<file path="src/rtl/seg_pkg.sv">
// seg_pkg: seven-segment digit table shared with the display driver, anode slot
// codes and the frame conversion FSM state type.
package seg_pkg;

   localparam logic [6:0] SEG_D0 = 7'b1000000;
   localparam logic [6:0] SEG_D1 = 7'b1111001;
   localparam logic [6:0] SEG_D2 = 7'b0100100;
   localparam logic [6:0] SEG_D3 = 7'b0110000;
   localparam logic [6:0] SEG_D4 = 7'b0011001;
   localparam logic [6:0] SEG_D5 = 7'b0010010;
   localparam logic [6:0] SEG_D6 = 7'b0000010;
   localparam logic [6:0] SEG_D7 = 7'b1111000;
   localparam logic [6:0] SEG_D8 = 7'b0000000;
   localparam logic [6:0] SEG_D9 = 7'b0010000;

   // Active-low anode codes, one per digit slot.
   localparam logic [3:0] AN_UNITS     = 4'b1110;
   localparam logic [3:0] AN_TENS      = 4'b1101;
   localparam logic [3:0] AN_HUNDREDS  = 4'b1011;
   localparam logic [3:0] AN_THOUSANDS = 4'b0111;
   localparam logic [3:0] AN_BLANK     = 4'b1111;

   typedef enum logic [1:0] {
      IDLE = 2'd0,
      CONV = 2'd1,
      DONE = 2'd2
   } conv_state_t;

endpackage

</file>
<file path="src/rtl/seg_pattern_decode.sv">
// seg_pattern_decode: maps an active-low segment pattern onto its decimal digit
// and flags patterns that are not in the shared digit table.
module seg_pattern_decode
   import seg_pkg::*;
(
   input  logic [6:0] seg,
   output logic [3:0] digit,
   output logic       legal
);

   // Table lookup; anything outside the table is reported as illegal.
   always_comb begin
      digit = 4'd0;
      legal = 1'b1;
      case (seg)
         SEG_D0:  digit = 4'd0;
         SEG_D1:  digit = 4'd1;
         SEG_D2:  digit = 4'd2;
         SEG_D3:  digit = 4'd3;
         SEG_D4:  digit = 4'd4;
         SEG_D5:  digit = 4'd5;
         SEG_D6:  digit = 4'd6;
         SEG_D7:  digit = 4'd7;
         SEG_D8:  digit = 4'd8;
         SEG_D9:  digit = 4'd9;
         default: legal = 1'b0;
      endcase
   end

endmodule

</file>
<file path="src/rtl/seg_scan_decoder.sv">
// seg_scan_decoder: recovers a 4-digit frame from a multiplexed 7-segment scan.
// Define SEG_BIN_CONV_EN to add the serial BCD-to-binary CONV stage and value output.
module seg_scan_decoder
   import seg_pkg::*;
#(
   parameter int unsigned STABLE_CYCLES = 32'd16
)
(
   input  logic        clk,
   input  logic        rst,
   input  logic [6:0]  seg_in,
   input  logic [3:0]  an_in,
   output logic [15:0] bcd,
   output logic [13:0] value,
   output logic        frame_valid,
   output logic        seg_err,
   output logic        an_err,
   output logic        busy
);

   localparam logic [15:0] CNT_TARGET = 16'(STABLE_CYCLES);

   logic [10:0]  samp_r;
   logic [15:0]  cnt_r;
   logic         same_s;
   logic         eval_s;
   logic [3:0]   dec_digit_s;
   logic         dec_legal_s;
   logic [1:0]   slot_s;
   logic         one_low_s;
   logic         multi_low_s;
   logic         cap_s;
   logic         start_s;
   conv_state_t  state_r;
   conv_state_t  state_nx_s;
   logic [3:0]   seen_r;
   logic [3:0]   seen_nx_s;
   logic [15:0]  shadow_r;
   logic [15:0]  shadow_nx_s;
   logic [15:0]  conv_bcd_r;
`ifdef SEG_BIN_CONV_EN
   logic [1:0]   step_r;
   logic [13:0]  acc_r;
   logic [3:0]   conv_digit_s;
`endif

   // Evaluation fires only on the edge where the count first reaches the target.
   assign same_s  = ({an_in, seg_in} == samp_r);
   assign eval_s  = same_s && (cnt_r == (CNT_TARGET - 16'd1));
   assign cap_s   = eval_s && one_low_s && dec_legal_s;
   assign start_s = (state_r == IDLE) && (seen_r == 4'b1111);

   // Input sample register and saturating run-length counter.
   always_ff @(posedge clk or posedge rst) begin
      if (rst) begin
         samp_r <= 11'd0;
         cnt_r  <= 16'd0;
      end else begin
         samp_r <= {an_in, seg_in};
         if (!same_s) begin
            cnt_r <= 16'd1;
         end else if (cnt_r != CNT_TARGET) begin
            cnt_r <= cnt_r + 16'd1;
         end else begin
            cnt_r <= cnt_r;
         end
      end
   end

   seg_pattern_decode u_decode (
      .seg   (samp_r[6:0]),
      .digit (dec_digit_s),
      .legal (dec_legal_s)
   );

   // Anode classification: single slot, blank, or several anodes driven at once.
   always_comb begin
      slot_s      = 2'd0;
      one_low_s   = 1'b1;
      multi_low_s = 1'b0;
      case (samp_r[10:7])
         AN_UNITS:     slot_s = 2'd0;
         AN_TENS:      slot_s = 2'd1;
         AN_HUNDREDS:  slot_s = 2'd2;
         AN_THOUSANDS: slot_s = 2'd3;
         AN_BLANK:     one_low_s = 1'b0;
         default: begin
            one_low_s   = 1'b0;
            multi_low_s = 1'b1;
         end
      endcase
   end

   // Capture wins over the start-of-conversion clear so that digit is kept.
   always_comb begin
      seen_nx_s   = start_s ? 4'b0000 : seen_r;
      shadow_nx_s = shadow_r;
      if (cap_s) begin
         seen_nx_s[slot_s]                     = 1'b1;
         shadow_nx_s[{slot_s, 2'b00} +: 4]     = dec_digit_s;
      end else begin
         shadow_nx_s = shadow_r;
      end
   end

   // Conversion FSM next-state logic.
   always_comb begin
      state_nx_s = state_r;
      case (state_r)
         IDLE: begin
            if (seen_r == 4'b1111) begin
`ifdef SEG_BIN_CONV_EN
               state_nx_s = CONV;
`else
               state_nx_s = DONE;
`endif
            end else begin
               state_nx_s = IDLE;
            end
         end
         CONV: begin
`ifdef SEG_BIN_CONV_EN
            if (step_r == 2'd3) begin
               state_nx_s = DONE;
            end else begin
               state_nx_s = CONV;
            end
`else
            state_nx_s = IDLE;
`endif
         end
         DONE:    state_nx_s = IDLE;
         default: state_nx_s = IDLE;
      endcase
   end

   // FSM state, digit shadow and registered frame/error outputs.
   always_ff @(posedge clk or posedge rst) begin
      if (rst) begin
         state_r     <= IDLE;
         seen_r      <= 4'd0;
         shadow_r    <= 16'd0;
         conv_bcd_r  <= 16'd0;
         bcd         <= 16'd0;
         frame_valid <= 1'b0;
         seg_err     <= 1'b0;
         an_err      <= 1'b0;
         busy        <= 1'b0;
      end else begin
         state_r     <= state_nx_s;
         seen_r      <= seen_nx_s;
         shadow_r    <= shadow_nx_s;
         seg_err     <= eval_s && one_low_s && !dec_legal_s;
         an_err      <= eval_s && multi_low_s;
         busy        <= (state_nx_s != IDLE);
         frame_valid <= (state_r == DONE);
         conv_bcd_r  <= start_s ? shadow_r : conv_bcd_r;
         bcd         <= (state_r == DONE) ? conv_bcd_r : bcd;
      end
   end

`ifdef SEG_BIN_CONV_EN
   // Step 0 selects the thousands digit, step 3 the units digit.
   assign conv_digit_s = conv_bcd_r[{~step_r, 2'b00} +: 4];

   // Horner accumulation of the snapshot and the registered binary value.
   always_ff @(posedge clk or posedge rst) begin
      if (rst) begin
         step_r <= 2'd0;
         acc_r  <= 14'd0;
         value  <= 14'd0;
      end else begin
         if (start_s) begin
            step_r <= 2'd0;
            acc_r  <= 14'd0;
         end else if (state_r == CONV) begin
            step_r <= step_r + 2'd1;
            acc_r  <= (acc_r * 14'd10) + {10'd0, conv_digit_s};
         end else begin
            step_r <= step_r;
            acc_r  <= acc_r;
         end
         value <= (state_r == DONE) ? acc_r : value;
      end
   end
`else
   assign value = 14'd0;
`endif

endmodule

</file>
<file path="config.mk">
export PLATFORM = ihp-sg13g2
export DESIGN_NAME = seg_scan_decoder
export DESIGN_NICKNAME = d
export VERILOG_FILES = /design/src/rtl/seg_pkg.sv /design/src/rtl/seg_pattern_decode.sv /design/src/rtl/seg_scan_decoder.sv
export SDC_FILE = /design/constraint.sdc
export NUM_CORES = 1
export LEC_CHECK = 0
export ABC_AREA = 1
export BUFFER_PORTS_ARGS = -buffer_cell sg13g2_buf_4
export CAP_MARGIN = 30
export CORE_MARGIN = 25
export CORE_UTILIZATION = 55
export CTS_CLUSTER_SIZE = 7
export DETAILED_ROUTE_END_ITERATION = 10
export HOLD_SLACK_MARGIN = 0.06
export PLACE_DENSITY = 0.78
export RECOVER_POWER = 50
export SLEW_MARGIN = 20
export SYNTH_ARGS = -nofsm -noshare
export SYNTH_HDL_FRONTEND = slang
export SYNTH_SLANG_ARGS = --single-unit
</file>
<file path="constraint.sdc">
create_clock -name clk -period 4.68 [get_ports clk]
set_input_delay 0.234 -clock clk [delete_from_list [all_inputs] [get_ports clk]]
set_output_delay 0.234 -clock clk [all_outputs]
set_load 0.05 [all_outputs]
</file>
-- Word level (Yosys, flattened, before mapping)
Index checks and enable logic that the tools add are counted.
- add/sub/neg operators: 2
- multipliers: 0
- divide/modulo/power cells: 0
- $lt $le $gt $ge: 2
- equal/unequal tests: 20
- shift-type cells: 2
- multiplexer cells: 14
- bitwise logic cells: 1
- reductions and logical operators: 14
- operators by type and width (operator ; number):
    $pmux 4 s9 ; 1
    $mux 16 ; 2
    $eq 7x5->1 const B ; 3
    $eq 7x7->1 const B ; 3
    $eq 4x4->1 const B ; 5
    $add 16x1->16 const B ; 1
    $bwmux 16 ; 1
    $eq 16x4->1 const B ; 1
    $ne 16x5->1 const B ; 1
    $shift 4x6->16 const A ; 1
    $shiftx 4x6->16 ; 1
    $eq 7x6->1 const B ; 2
    $eq 11x11->1 ; 1
    $reduce_or 10->1 ; 1
    $mux 4 ; 2
    $eq 7x2->1 const B ; 1
    $logic_and 1x1->1 ; 7
    $logic_not 7->1 ; 1
    $neg 4->6 ; 1
    $pmux 2 s3 ; 1
    $reduce_or 5->1 ; 1
    $eq 4x3->1 const B ; 1
    $mux 1 ; 4
    $mux 2 ; 2
    10 further kinds ; 10
- register bits: 85
- latch bits: 0
- memory bits (writable): 0
- ROM bits: 0
- logic and storage cells: 66
- memories kept: 0

-- Longest topological paths before layout
Gate-level depths: netlist of run 1.
- depth in word-level cells: 8
- gate-level depth with buffers: 10

-- Hierarchy
A second synthesis of run 1 with hierarchy kept.
- cell total of the unflattened synthesis: 348
- area, all modules: 6655.2 sq um
- modules (own cells, without submodules) (module ; times used ; cells each ; area each (sq um) ; seq. area each (sq um)):
    seg_scan_decoder ; 1 ; 303 ; 6268.8 ; 4066.1
    seg_pattern_decode ; 1 ; 45 ; 386.5 ; 0.0

-- Least setup slack after synthesis of run 1
OpenSTA, ideal clock, no wires.
- kind: register to register
- start: reg state_r[1]
- end: reg conv_bcd_r[0]
- library setup time: 122 ps
- arrival: 1168 ps
- data required time: 4558 ps
- slack: 3390 ps
- stages on the path, launching flop included: 6
- path buffers: 2
- cells stage by stage: dfrbpq_1 > buf_1 > nor2_1 > nand2_1 > buf_1 > mux2_1
- cells in the longest elaborated chain, start to end: 2
- ends and longest elaborated chain (element ; RTL line ; source):
    start, declared ; seg_scan_decoder.sv:34 ; conv_state_t state_r;
    start signal, assigned ; seg_scan_decoder.sv:150 ; state_r <= state_nx_s;
    $logic_not 2->1 ; seg_scan_decoder.sv:51 ; assign start_s = (state_r == IDLE) && (seen_r == 4'b1111);
    $logic_and 1x1->1 ; seg_scan_decoder.sv:51 ;
    end signal, assigned ; seg_scan_decoder.sv:157 ; conv_bcd_r <= start_s ? shadow_r : conv_bcd_r;
    end, declared ; seg_scan_decoder.sv:40 ; logic [15:0] conv_bcd_r;
No other way between the ends.
A chain may end at the register's enable or synchronous reset.

-- Worst setup path after layout of run 1
- start: in an_in[1]
- end: reg shadow_r[0]
- cells in the longest elaborated chain, start to end: 4
- ends and longest elaborated chain (element ; RTL line ; source):
    start, declared ; seg_scan_decoder.sv:12 ; input logic [3:0] an_in,
    $eq 11x11->1 ; seg_scan_decoder.sv:48 ; assign same_s = ({an_in, seg_in} == samp_r);
    $logic_and 1x1->1 ; seg_scan_decoder.sv:49 ; assign eval_s = same_s && (cnt_r == (CNT_TARGET - 16'd1));
    $logic_and 1x1->1 (2 in series) ; seg_scan_decoder.sv:50 ; assign cap_s = eval_s && one_low_s && dec_legal_s;
    end signal, assigned ; seg_scan_decoder.sv:152 ; shadow_r <= shadow_nx_s;
    end, declared ; seg_scan_decoder.sv:38 ; logic [15:0] shadow_r;
No other way between the ends.

==> results of run 1 <==
==> state kept, by name, summed over array words and instances, names as in the netlist <==
signal and flops:
an_err 1, bcd 16, cnt_r 16, conv_bcd_r 16, frame_valid 1, samp_r 11
seen_r 4, seg_err 1, shadow_r 16, state_r 1
==> routing by layer <==
metal	share of wire (%)	wire length, um
Metal2	56	5750
Metal3	42	4350
Metal4	2.3	236
Metal5	0.019	2
==> repair_timing <==
item	in CTS	in global routing
endpoints found under the setup margin	0	0
setup buffers	0	0
endpoints found under the hold margin	11	0
hold buffers	11	0
==> power breakdown <==
| part | total (mW) | internal, mW | switching [mW] |
|---|---|---|---|
| registers | 0.962 | 0.958 | 0.00388 |
| clock network | 0.450 | 0.266 | 0.184 |
| logic | 0.0494 | 0.0168 | 0.0326 |
| total | 1.46 | 1.24 | 0.220 |
==> cell usage in the layout (no fill, tap or decap), types with 4 or more instances in the layout <==
cell type	netlist	final
a21oi_1	8	8
buf_1	18	42
buf_8	2	16
dfrbpq_1	83	83
dlygate4sd2_1	0	11
dlygate4sd3_1	0	11
inv_1	35	48
mux2_1	32	32
nand2_1	54	54
nand2_2	5	5
nand3_1	20	20
nand4_1	15	15
nor2_1	29	29
nor3_1	18	18
nor3_2	4	4
o21ai_1	8	8
tielo	1	14
xnor2_1	10	10
==> worst min-delay path by stage <==
stage,slack (ps),endpoint
final,290,cnt_r[15]
after global routing,290,conv_bcd_r[1]
after CTS,260,bcd[11]
after detailed placement,280,shadow_r[1]
after global placement,280,shadow_r[0]
after floorplan,260,cnt_r[15]
==> layout make-up <==
| cell class | count | area [um^2] | share of cell area, % |
|---|---|---|---|
| tie cells | 14 | 102 | 1.31 |
| clock buffers | 17 | 392 | 5.07 |
| repair buffers | 65 | 659 | 8.52 |
| flip-flops and latches | 83 | 4070 | 52.6 |
| multi-input cells | 217 | 2250 | 29.1 |
| clock inverters | 13 | 70.8 | 0.915 |
| inverters | 35 | 191 | 2.46 |
==> logic make-up (layout without fill, tap and decap cells) <==
kind of cell / after synthesis / count (layout) / synth area share (%)
flops: 83 / 83 / 60.6
compound gates: 16 / 16 / 2.17
xor+xnor: 11 / 11 / 2.38
simple gates: 158 / 158 / 20.4
other cells: 1 / 14 / 0.108
mux: 32 / 32 / 8.66
buf+inv: 56 / 130 / 5.63
==> per-stage QoR <==
stage,setup slack (ps),hold WS [ps],std cells
floorplan,2800,264,370
global placement,3130,278,403
detailed placement,3050,281,403
CTS,3030,262,444
global route,2710,289,444
finish,2840,288,444
==> synthesized netlist by cell type, drive strengths merged <==
cell    count
xor2        1
nand2b      2
dfrbpq     83
nand4      15
and2        1
buf        21
tielo       1
o21ai       8
and3        1
a21oi       8
nand2      59
or2         2
nor3       22
mux2       32
nor2       31
nor4        1
inv        35
xnor2      10
nor2b       2
nand3      20
nand3b      2
==> worst max-delay path: stages <==
cell           delay [ps]
dlygate4sd3_1         360
dlygate4sd2_1         230
xnor2_1               100
nand2_1                80
nor2_1                 80
nand3_1               270
nor3_2                140
buf_1                 180
buf_1                 180
nand4_1               150
nand2_1                70
==> flow_metrics.py, run 1 <==
metrics = {
    "status": {
        "status": "finished, violations left",
        "violations": "fanout limit",
    },
    "global_route": {
        "grt_pass1_wl_mm": 17.0,
        "first_global_vias": 2719,
        "grt_remaining_overflow": 0,
        "grtUsagemetal2_pct": 15.0,
        "metal4_usage_pct": 0.0523,
        "top_usage_layer": "Metal2",
        "grt.total_usage_pct": 5.76,
        "grt_max_degree": 17,
        "grtUsagemetal3_pct": 8.71,
        "antenna_found_initial": 0,
    },
    "route": {
        "wire_per_inst_um": 23.3,
        "first_iter_violations": 145,
        "drc": 0,
        "antenna_left": 0,
        "route.vias.total": 2572,
        "first_pass_iters": 4,
        "routed_wl_mm": 10.3,
        "via_per_inst": 5.79,
    },
    "critical_path": {
        "start_kind": "input port",
        "crit-reg2reg-launch": "samp_r[10]",
        "cp_data_required_time_ps": 4890,
        "r2r-end": "shadow_r[0]",
        "crit_type": "input port to flop",
        "crit_start": "an_in[1]",
        "cp.arrival_ps": 2050,
        "reg2reg_slack_ps": 3060,
        "cp_max_fo": 8,
        "endpoint": "shadow_r[0]",
        "reg2reg_depth": 9,
        "crit_path_end_kind": "flop",
    },
    "clock_network": {
        "cts_sinks": 83,
        "postCtsResizedCells": 0,
        "cts.path.max_buffers": 2,
        "cts_buffers": 17,
        "cts_tree": "done",
        "clock_latency_ps": 340,
        "clock_tree.root_cell": "buf_4",
        "h-tree-depth": 4,
        "clk_pin_slew_ps": 30,
    },
    "floorplanning": {
        "n_tap_cell": 0,
        "start_util_pct": 57.6,
        "die_area_um2": 25700,
        "die_y_um": 160,
        "ioPinCount": 47,
        "core_um2": 11600,
        "die_w_um": 160,
        "core.rowCount": 28,
    },
    "logic_synthesis": {
        "syn-cell-area_um2": 6700,
        "syn-instance-count": 357,
        "ys.warnings.count": 1,
        "avgSynthCellArea_um2": 18.8,
        "yosysUniqueCellTypes": 27,
        "yosysTopAreaCell": "dfrbpq_1",
        "seq_area_frac_synth_pct": 60.6,
        "synth_top_cell_area_share_pct": 60.6,
        "synthTopCellsByArea": "dfrbpq_1, mux2_1, nand2_1, nor2_1, inv_1",
        "synth-seq-cells": 83,
    },
    "sta": {
        "finalHoldViolations": 0,
        "fmax_ghz": 0.543,
        "slew_viol_final": 0,
        "timing.setup.tns_ps": 0,
        "period_share_pct": 39.4,
        "fin_crit_ps": 1840,
        "rsz0062_at_grt": "no",
        "setup_violations": 0,
        "drv_fanout": 1,
        "worstMarginPinSlew_ps": 303,
        "relSlewSlack_pct": 87.9,
        "skew_ps": 7.57,
    },
    "worst_hold_path": {
        "holdPathStages": 2,
        "hold_start": "cnt_r[15]",
        "hold_path_class": "flop to flop",
    },
    "finish": {
        "nets": 446,
        "drive_above_1_share_pct": 6.76,
        "insertedDiodeCount": 0,
        "area_delta_synth_final_pct": 15.3,
        "stdcell_area_um2": 7730,
        "fillers": 551,
        "utilization_pct": 66.5,
    },
    "placement": {
        "gp_congestion": 0.512,
        "port_buffers": 32,
        "place_area_um2": 7240,
        "hpwl_mm": 7.91,
    },
    "flow_run": {
        "cap_violations": 0,
    },
    "pwr": {
        "p_per_area_nw_per_um2": 189,
        "p_total_mw": 1.46,
        "ir_worst_vdd_mv": 2.73,
        "p_leak_nw": 289,
    },
}
No activity file was read; power rests on OpenSTA's default activity.
==> run 2, diff against run 1 <==
- ABC_AREA: 1 -> 0
- CORE_UTILIZATION: 55 -> 51
- PLACE_DENSITY: 0.78 -> 0.76
- clock period: 4.68 -> 1.61 ns (I/O delays scaled with it)
==> flow_metrics.py, run 2 <==
metrics = {
    "status": {
        "status": "finished, violations left",
        "violations": "fanout limit",
    },
    "logic_synthesis": {
        "seq_area_frac_synth_pct": 61.5,
        "yosys-top-cells-count": "dfrbpq_1, mux2_1, xor2_1",
        "synth-seq-cells": 83,
        "syn-instance-count": 298,
        "avgSynthCellArea_um2": 22.2,
        "synth_top_cell_area_share_pct": 61.5,
        "yosysMostFrequentCell": "dfrbpq_1",
        "yosysUniqueCellTypes": 30,
        "syn-cell-area_um2": 6610,
        "yosys_most_used_dff": "dfrbpq_1",
        "yosysTopAreaCell": "dfrbpq_1",
        "synthTopCellsByArea": "dfrbpq_1, mux2_1, xor2_1, nor2_1, buf_1",
        "ys.warnings.count": 1,
    },
    "floorplanning": {
        "die_area_um2": 26900,
        "ioPinCount": 47,
        "core_um2": 12400,
        "die_w_um": 164,
        "core.rowCount": 29,
        "start_util_pct": 53.2,
        "die_y_um": 164,
        "n_tap_cell": 0,
    },
    "clock_network": {
        "cts_buffers": 17,
        "h-tree-depth": 4,
        "cts_sinks": 83,
        "cts.path.max_buffers": 2,
        "clk_pin_slew_ps": 30,
        "clock_latency_ps": 330,
        "clock_tree.root_cell": "buf_4",
        "cts_tree": "done",
    },
    "placement": {
        "gp_congestion": 0.495,
        "hpwl_mm": 7.12,
        "place_area_um2": 7130,
        "port_buffers": 32,
    },
    "sta": {
        "drv_fanout": 1,
        "slew_viol_final": 0,
        "fin_crit_ps": 1510,
        "timing.setup.tns_ps": 0,
        "skew_ps": 4.74,
        "setup_violations": 0,
        "worstMarginPinSlew_ps": 341,
        "period_share_pct": 93.8,
        "rsz0062_at_grt": "no",
        "finalHoldViolations": 0,
        "whs_ps": 217,
        "fmax_ghz": 0.662,
        "relSlewSlack_pct": 86.4,
    },
    "global_route": {
        "first_global_vias": 2428,
        "grt_max_degree": 17,
        "grt_pass1_wl_mm": 15.4,
        "antenna_found_initial": 0,
        "grt.total_usage_pct": 5.10,
        "grt_remaining_overflow": 0,
    },
    "finish": {
        "area_delta_synth_final_pct": 16.9,
        "insertedDiodeCount": 0,
        "layout_commonest_cell": "dfrbpq_1",
        "layout_common_cells": "dfrbpq_1, buf_1, mux2_1",
        "stdcell_area_um2": 7730,
        "nets": 393,
        "drive_above_1_share_pct": 8.95,
        "utilization_pct": 62.2,
        "fillers": 580,
    },
    "flow_run": {
        "cap_violations": 0,
    },
    "route": {
        "first_iter_violations": 125,
        "wire_per_inst_um": 24.0,
        "route.vias.total": 2260,
        "routed_wl_mm": 9.38,
        "via_per_inst": 5.78,
        "antenna_left": 0,
        "first_pass_iters": 4,
        "drc": 0,
    },
    "pwr": {
        "p_per_area_nw_per_um2": 550,
        "ir_worst_vdd_mv": 5.90,
        "p_leak_nw": 345,
        "p_total_mw": 4.25,
    },
    "critical_path": {
        "r2r-end": "shadow_r[4]",
        "reg2reg_slack_ps": 120,
        "cp_data_required_time_ps": 1820,
        "crit_path_end_kind": "flop",
        "reg2reg_depth": 8,
        "crit_start": "an_in[3]",
        "crit-reg2reg-launch": "samp_r[8]",
        "cp.arrival_ps": 1720,
        "endpoint": "shadow_r[4]",
        "cp_max_fo": 5,
        "start_kind": "input port",
        "crit_type": "input port to flop",
    },
    "worst_hold_path": {
        "hold_path_class": "input port to flop",
    },
}
==> run 2: through the flow <==
| step | cells | setup slack [ps] |
|---|---|---|
| floorplan | 311 | 194 |
| global placement | 344 | 78.8 |
| detailed placement | 344 | -7.61 |
| CTS | 388 | 35.1 |
| global route | 391 | 9.67 |
| finish | 391 | 99.6 |
==> run 2: area by class of cell <==
cell class / instances / area (um^2) / share of cell area, %
Clock buffer: 17 / 392 / 5.07
Clock inverter: 13 / 70.8 / 0.916
Inverter: 9 / 49.0 / 0.634
Multi-Input combinational cell: 176 / 2250 / 29.1
Sequential cell: 83 / 4070 / 52.6
Tie cell: 14 / 102 / 1.31
Timing Repair Buffer: 79 / 800 / 10.4
==> run 2: per-layer routing <==
metal	global-route usage [%]	part of all wire, %	wire length (um)	up-vias
Metal4	0	0.69	65	0
Metal3	8.47	45	4270	17
Metal1	-	-	-	1243
Metal2	12.4	54	5050	1000
Metal5	0	0	0	-
==> run 2: worst min-delay path by stage <==
stage / startpoint / slack, ps / cells after the start / to
after floorplan: seg_in[0] / 110 / 0 / samp_r[0]
after global placement: seg_in[3] / 180 / 1 / samp_r[3]
after detailed placement: seg_in[6] / 180 / 1 / samp_r[6]
after CTS: an_in[1] / 210 / 2 / samp_r[8]
after global routing: seg_in[0] / 190 / 2 / samp_r[0]
final: seg_in[0] / 220 / 2 / samp_r[0]
==> run 2: where the power goes <==
group	total, mW	switching, mW	internal, mW
registers	2.79	0.00870	2.79
logic	0.157	0.0976	0.0598
clock network	1.30	0.526	0.773
total	4.25	0.632	3.62
==> run 2: logic make-up after synthesis <==
family,synth area share [%]
compound gates,2.41
simple gates,11.7
other cells,0.110
xor+xnor,6.15
mux,13.4
buf+inv,4.72
flops,61.5
==> run 2: what timing repair did <==
| action | in CTS | in global routing |
|---|---|---|
| setup buffers | 2 | 3 |
| hold buffers | 12 | 0 |
| endpoints found under the hold margin | 12 | 0 |
| setup endpoints to repair | 12 | 9 |
| resized for setup | 0 | 3 |
| pin swaps | 3 | 4 |
==> run 2: critical path, cell delays in order <==
cell	delay [ps]
dlygate4sd3_1	360
dlygate4sd2_1	220
xor2_1	100
nor4_2	100
nand3_1	160
nor4_2	240
buf_1	130
nand3_1	90
buf_4	110
mux2_1	130
==> run 3, diff against run 2 <==
- MAX_ROUTING_LAYER: not set -> Metal4
- SKIP_CTS_REPAIR_TIMING: not set -> 1
==> flow_metrics.py, run 3 (synthesis results as in run 2) <==
metrics = {
    "route": {
        "routed_wl_mm": 9.45,
        "first_iter_violations": 153,
        "route.vias.total": 2288,
        "drc": 0,
        "via_per_inst": 5.85,
        "wire_per_inst_um": 24.2,
        "first_pass_iters": 4,
        "antenna_left": 0,
    },
    "placement": {
        "gp_congestion": 0.611,
        "place_ws_ps": -7.61,
        "port_buffers": 32,
        "place_area_um2": 7130,
        "hpwl_mm": 7.12,
    },
    "critical_path": {
        "crit_type": "input port to flop",
        "cp_data_required_time_ps": 1820,
        "cp_max_fo": 5,
        "start_kind": "input port",
        "crit_path_end_kind": "flop",
        "cp.arrival_ps": 1730,
    },
    "sta": {
        "slew_viol_final": 0,
        "skew_ps": 4.66,
        "fin_crit_ps": 1510,
        "drv_fanout": 1,
        "worstMarginPinSlew_ps": 342,
        "whs_ps": 217,
        "setup_violations": 0,
        "period_share_pct": 94.0,
        "fmax_ghz": 0.660,
        "finalHoldViolations": 0,
        "setup_ws_ps": 95.8,
        "relSlewSlack_pct": 86.4,
    },
    "finish": {
        "layout_commonest_cell": "dfrbpq_1",
        "drive_above_1_share_pct": 7.93,
        "insertedDiodeCount": 0,
        "nets": 393,
        "area_delta_synth_final_pct": 16.7,
        "layout_common_cells": "dfrbpq_1, buf_1, mux2_1",
        "fillers": 583,
        "stdcell_area_um2": 7720,
    },
    "clock_network": {
        "h-tree-depth": 4,
        "clock_tree.root_cell": "buf_4",
        "clk_pin_slew_ps": 30,
        "cts_tree": "done",
        "cts.path.max_buffers": 2,
        "cts_buffers": 17,
        "clock_latency_ps": 330,
        "cts_sinks": 83,
    },
    "floorplanning": {
        "die_y_um": 164,
        "core_um2": 12400,
        "ioPinCount": 47,
        "core.rowCount": 29,
        "start_util_pct": 53.2,
        "n_tap_cell": 0,
        "die_area_um2": 26900,
        "die_w_um": 164,
    },
    "pwr": {
        "p_total_mw": 4.25,
        "ir_worst_vdd_mv": 5.90,
        "p_leak_nw": 345,
        "p_per_area_nw_per_um2": 551,
    },
    "global_route": {
        "grt.total_usage_pct": 7.04,
        "grt_max_degree": 17,
        "grt_pass1_wl_mm": 15.3,
        "first_global_vias": 2398,
        "grt_remaining_overflow": 0,
        "antenna_found_initial": 0,
    },
    "status": {
        "status": "finished, violations left",
        "violations": "fanout limit",
    },
    "worst_hold_path": {
        "hold_path_class": "input port to flop",
    },
    "flow_run": {
        "cap_violations": 0,
    },
}
## run 3: per-layer routing
metal / global-route usage, % / vias up / part of all wire [%] / wire length, um
Metal5: - / - / 0 / 0
Metal3: 8.43 / 29 / 45 / 4280
Metal4: 0 / 0 / 1.4 / 133
Metal1: - / 1246 / - / -
Metal2: 12.3 / 1013 / 53 / 5040
## run 3: layout make-up
cell class,instances,area [um^2],share of cell area [%]
Tie cell,14,102,1.32
Timing Repair Buffer,79,800,10.4
Sequential cell,83,4070,52.7
Clock inverter,13,70.8,0.917
Inverter,9,49.0,0.635
Multi-Input combinational cell,176,2240,29.0
Clock buffer,17,392,5.08
## run 3: critical path, cell delays in order
cell	delay, ps
dlygate4sd3_1	360
dlygate4sd2_1	220
xor2_1	100
nor4_1	120
nand3_1	180
nor4_2	200
nand4_1	170
buf_2	150
mux2_1	150
## run 3: metrics by stage
stage	std cells	util, %	TNS [ps]
floorplan	311	-	0
CTS	374	61.1	-178
detailed placement	344	57.4	-23.1
finish	391	62.1	0
global placement	344	57.4	0
global route	391	62.1	-3.28
## run 3: path summary, 6_finish.rpt
| path | endpoint | start | slack (ps) | cells after the start |
|---|---|---|---|---|
| max in group asynchronous | bcd[11] | rst | 530 | 5 |
| min in group asynchronous | cnt_r[15] | rst | 560 | 3 |
| worst min register to register | seen_r[3] | seen_r[3] | 310 | 2 |
| worst min-delay path | samp_r[0] | seg_in[0] | 220 | 2 |
| worst max register to register | shadow_r[3] | samp_r[8] | 120 | 7 |
| worst max-delay path | shadow_r[3] | an_in[3] | 100 | 9 |
## run 3: power by group
group | internal [mW] | switching (mW)
clock | 0.773 | 0.527
combinational | 0.0588 | 0.0967
sequential | 2.79 | 0.00862
total | 3.62 | 0.632
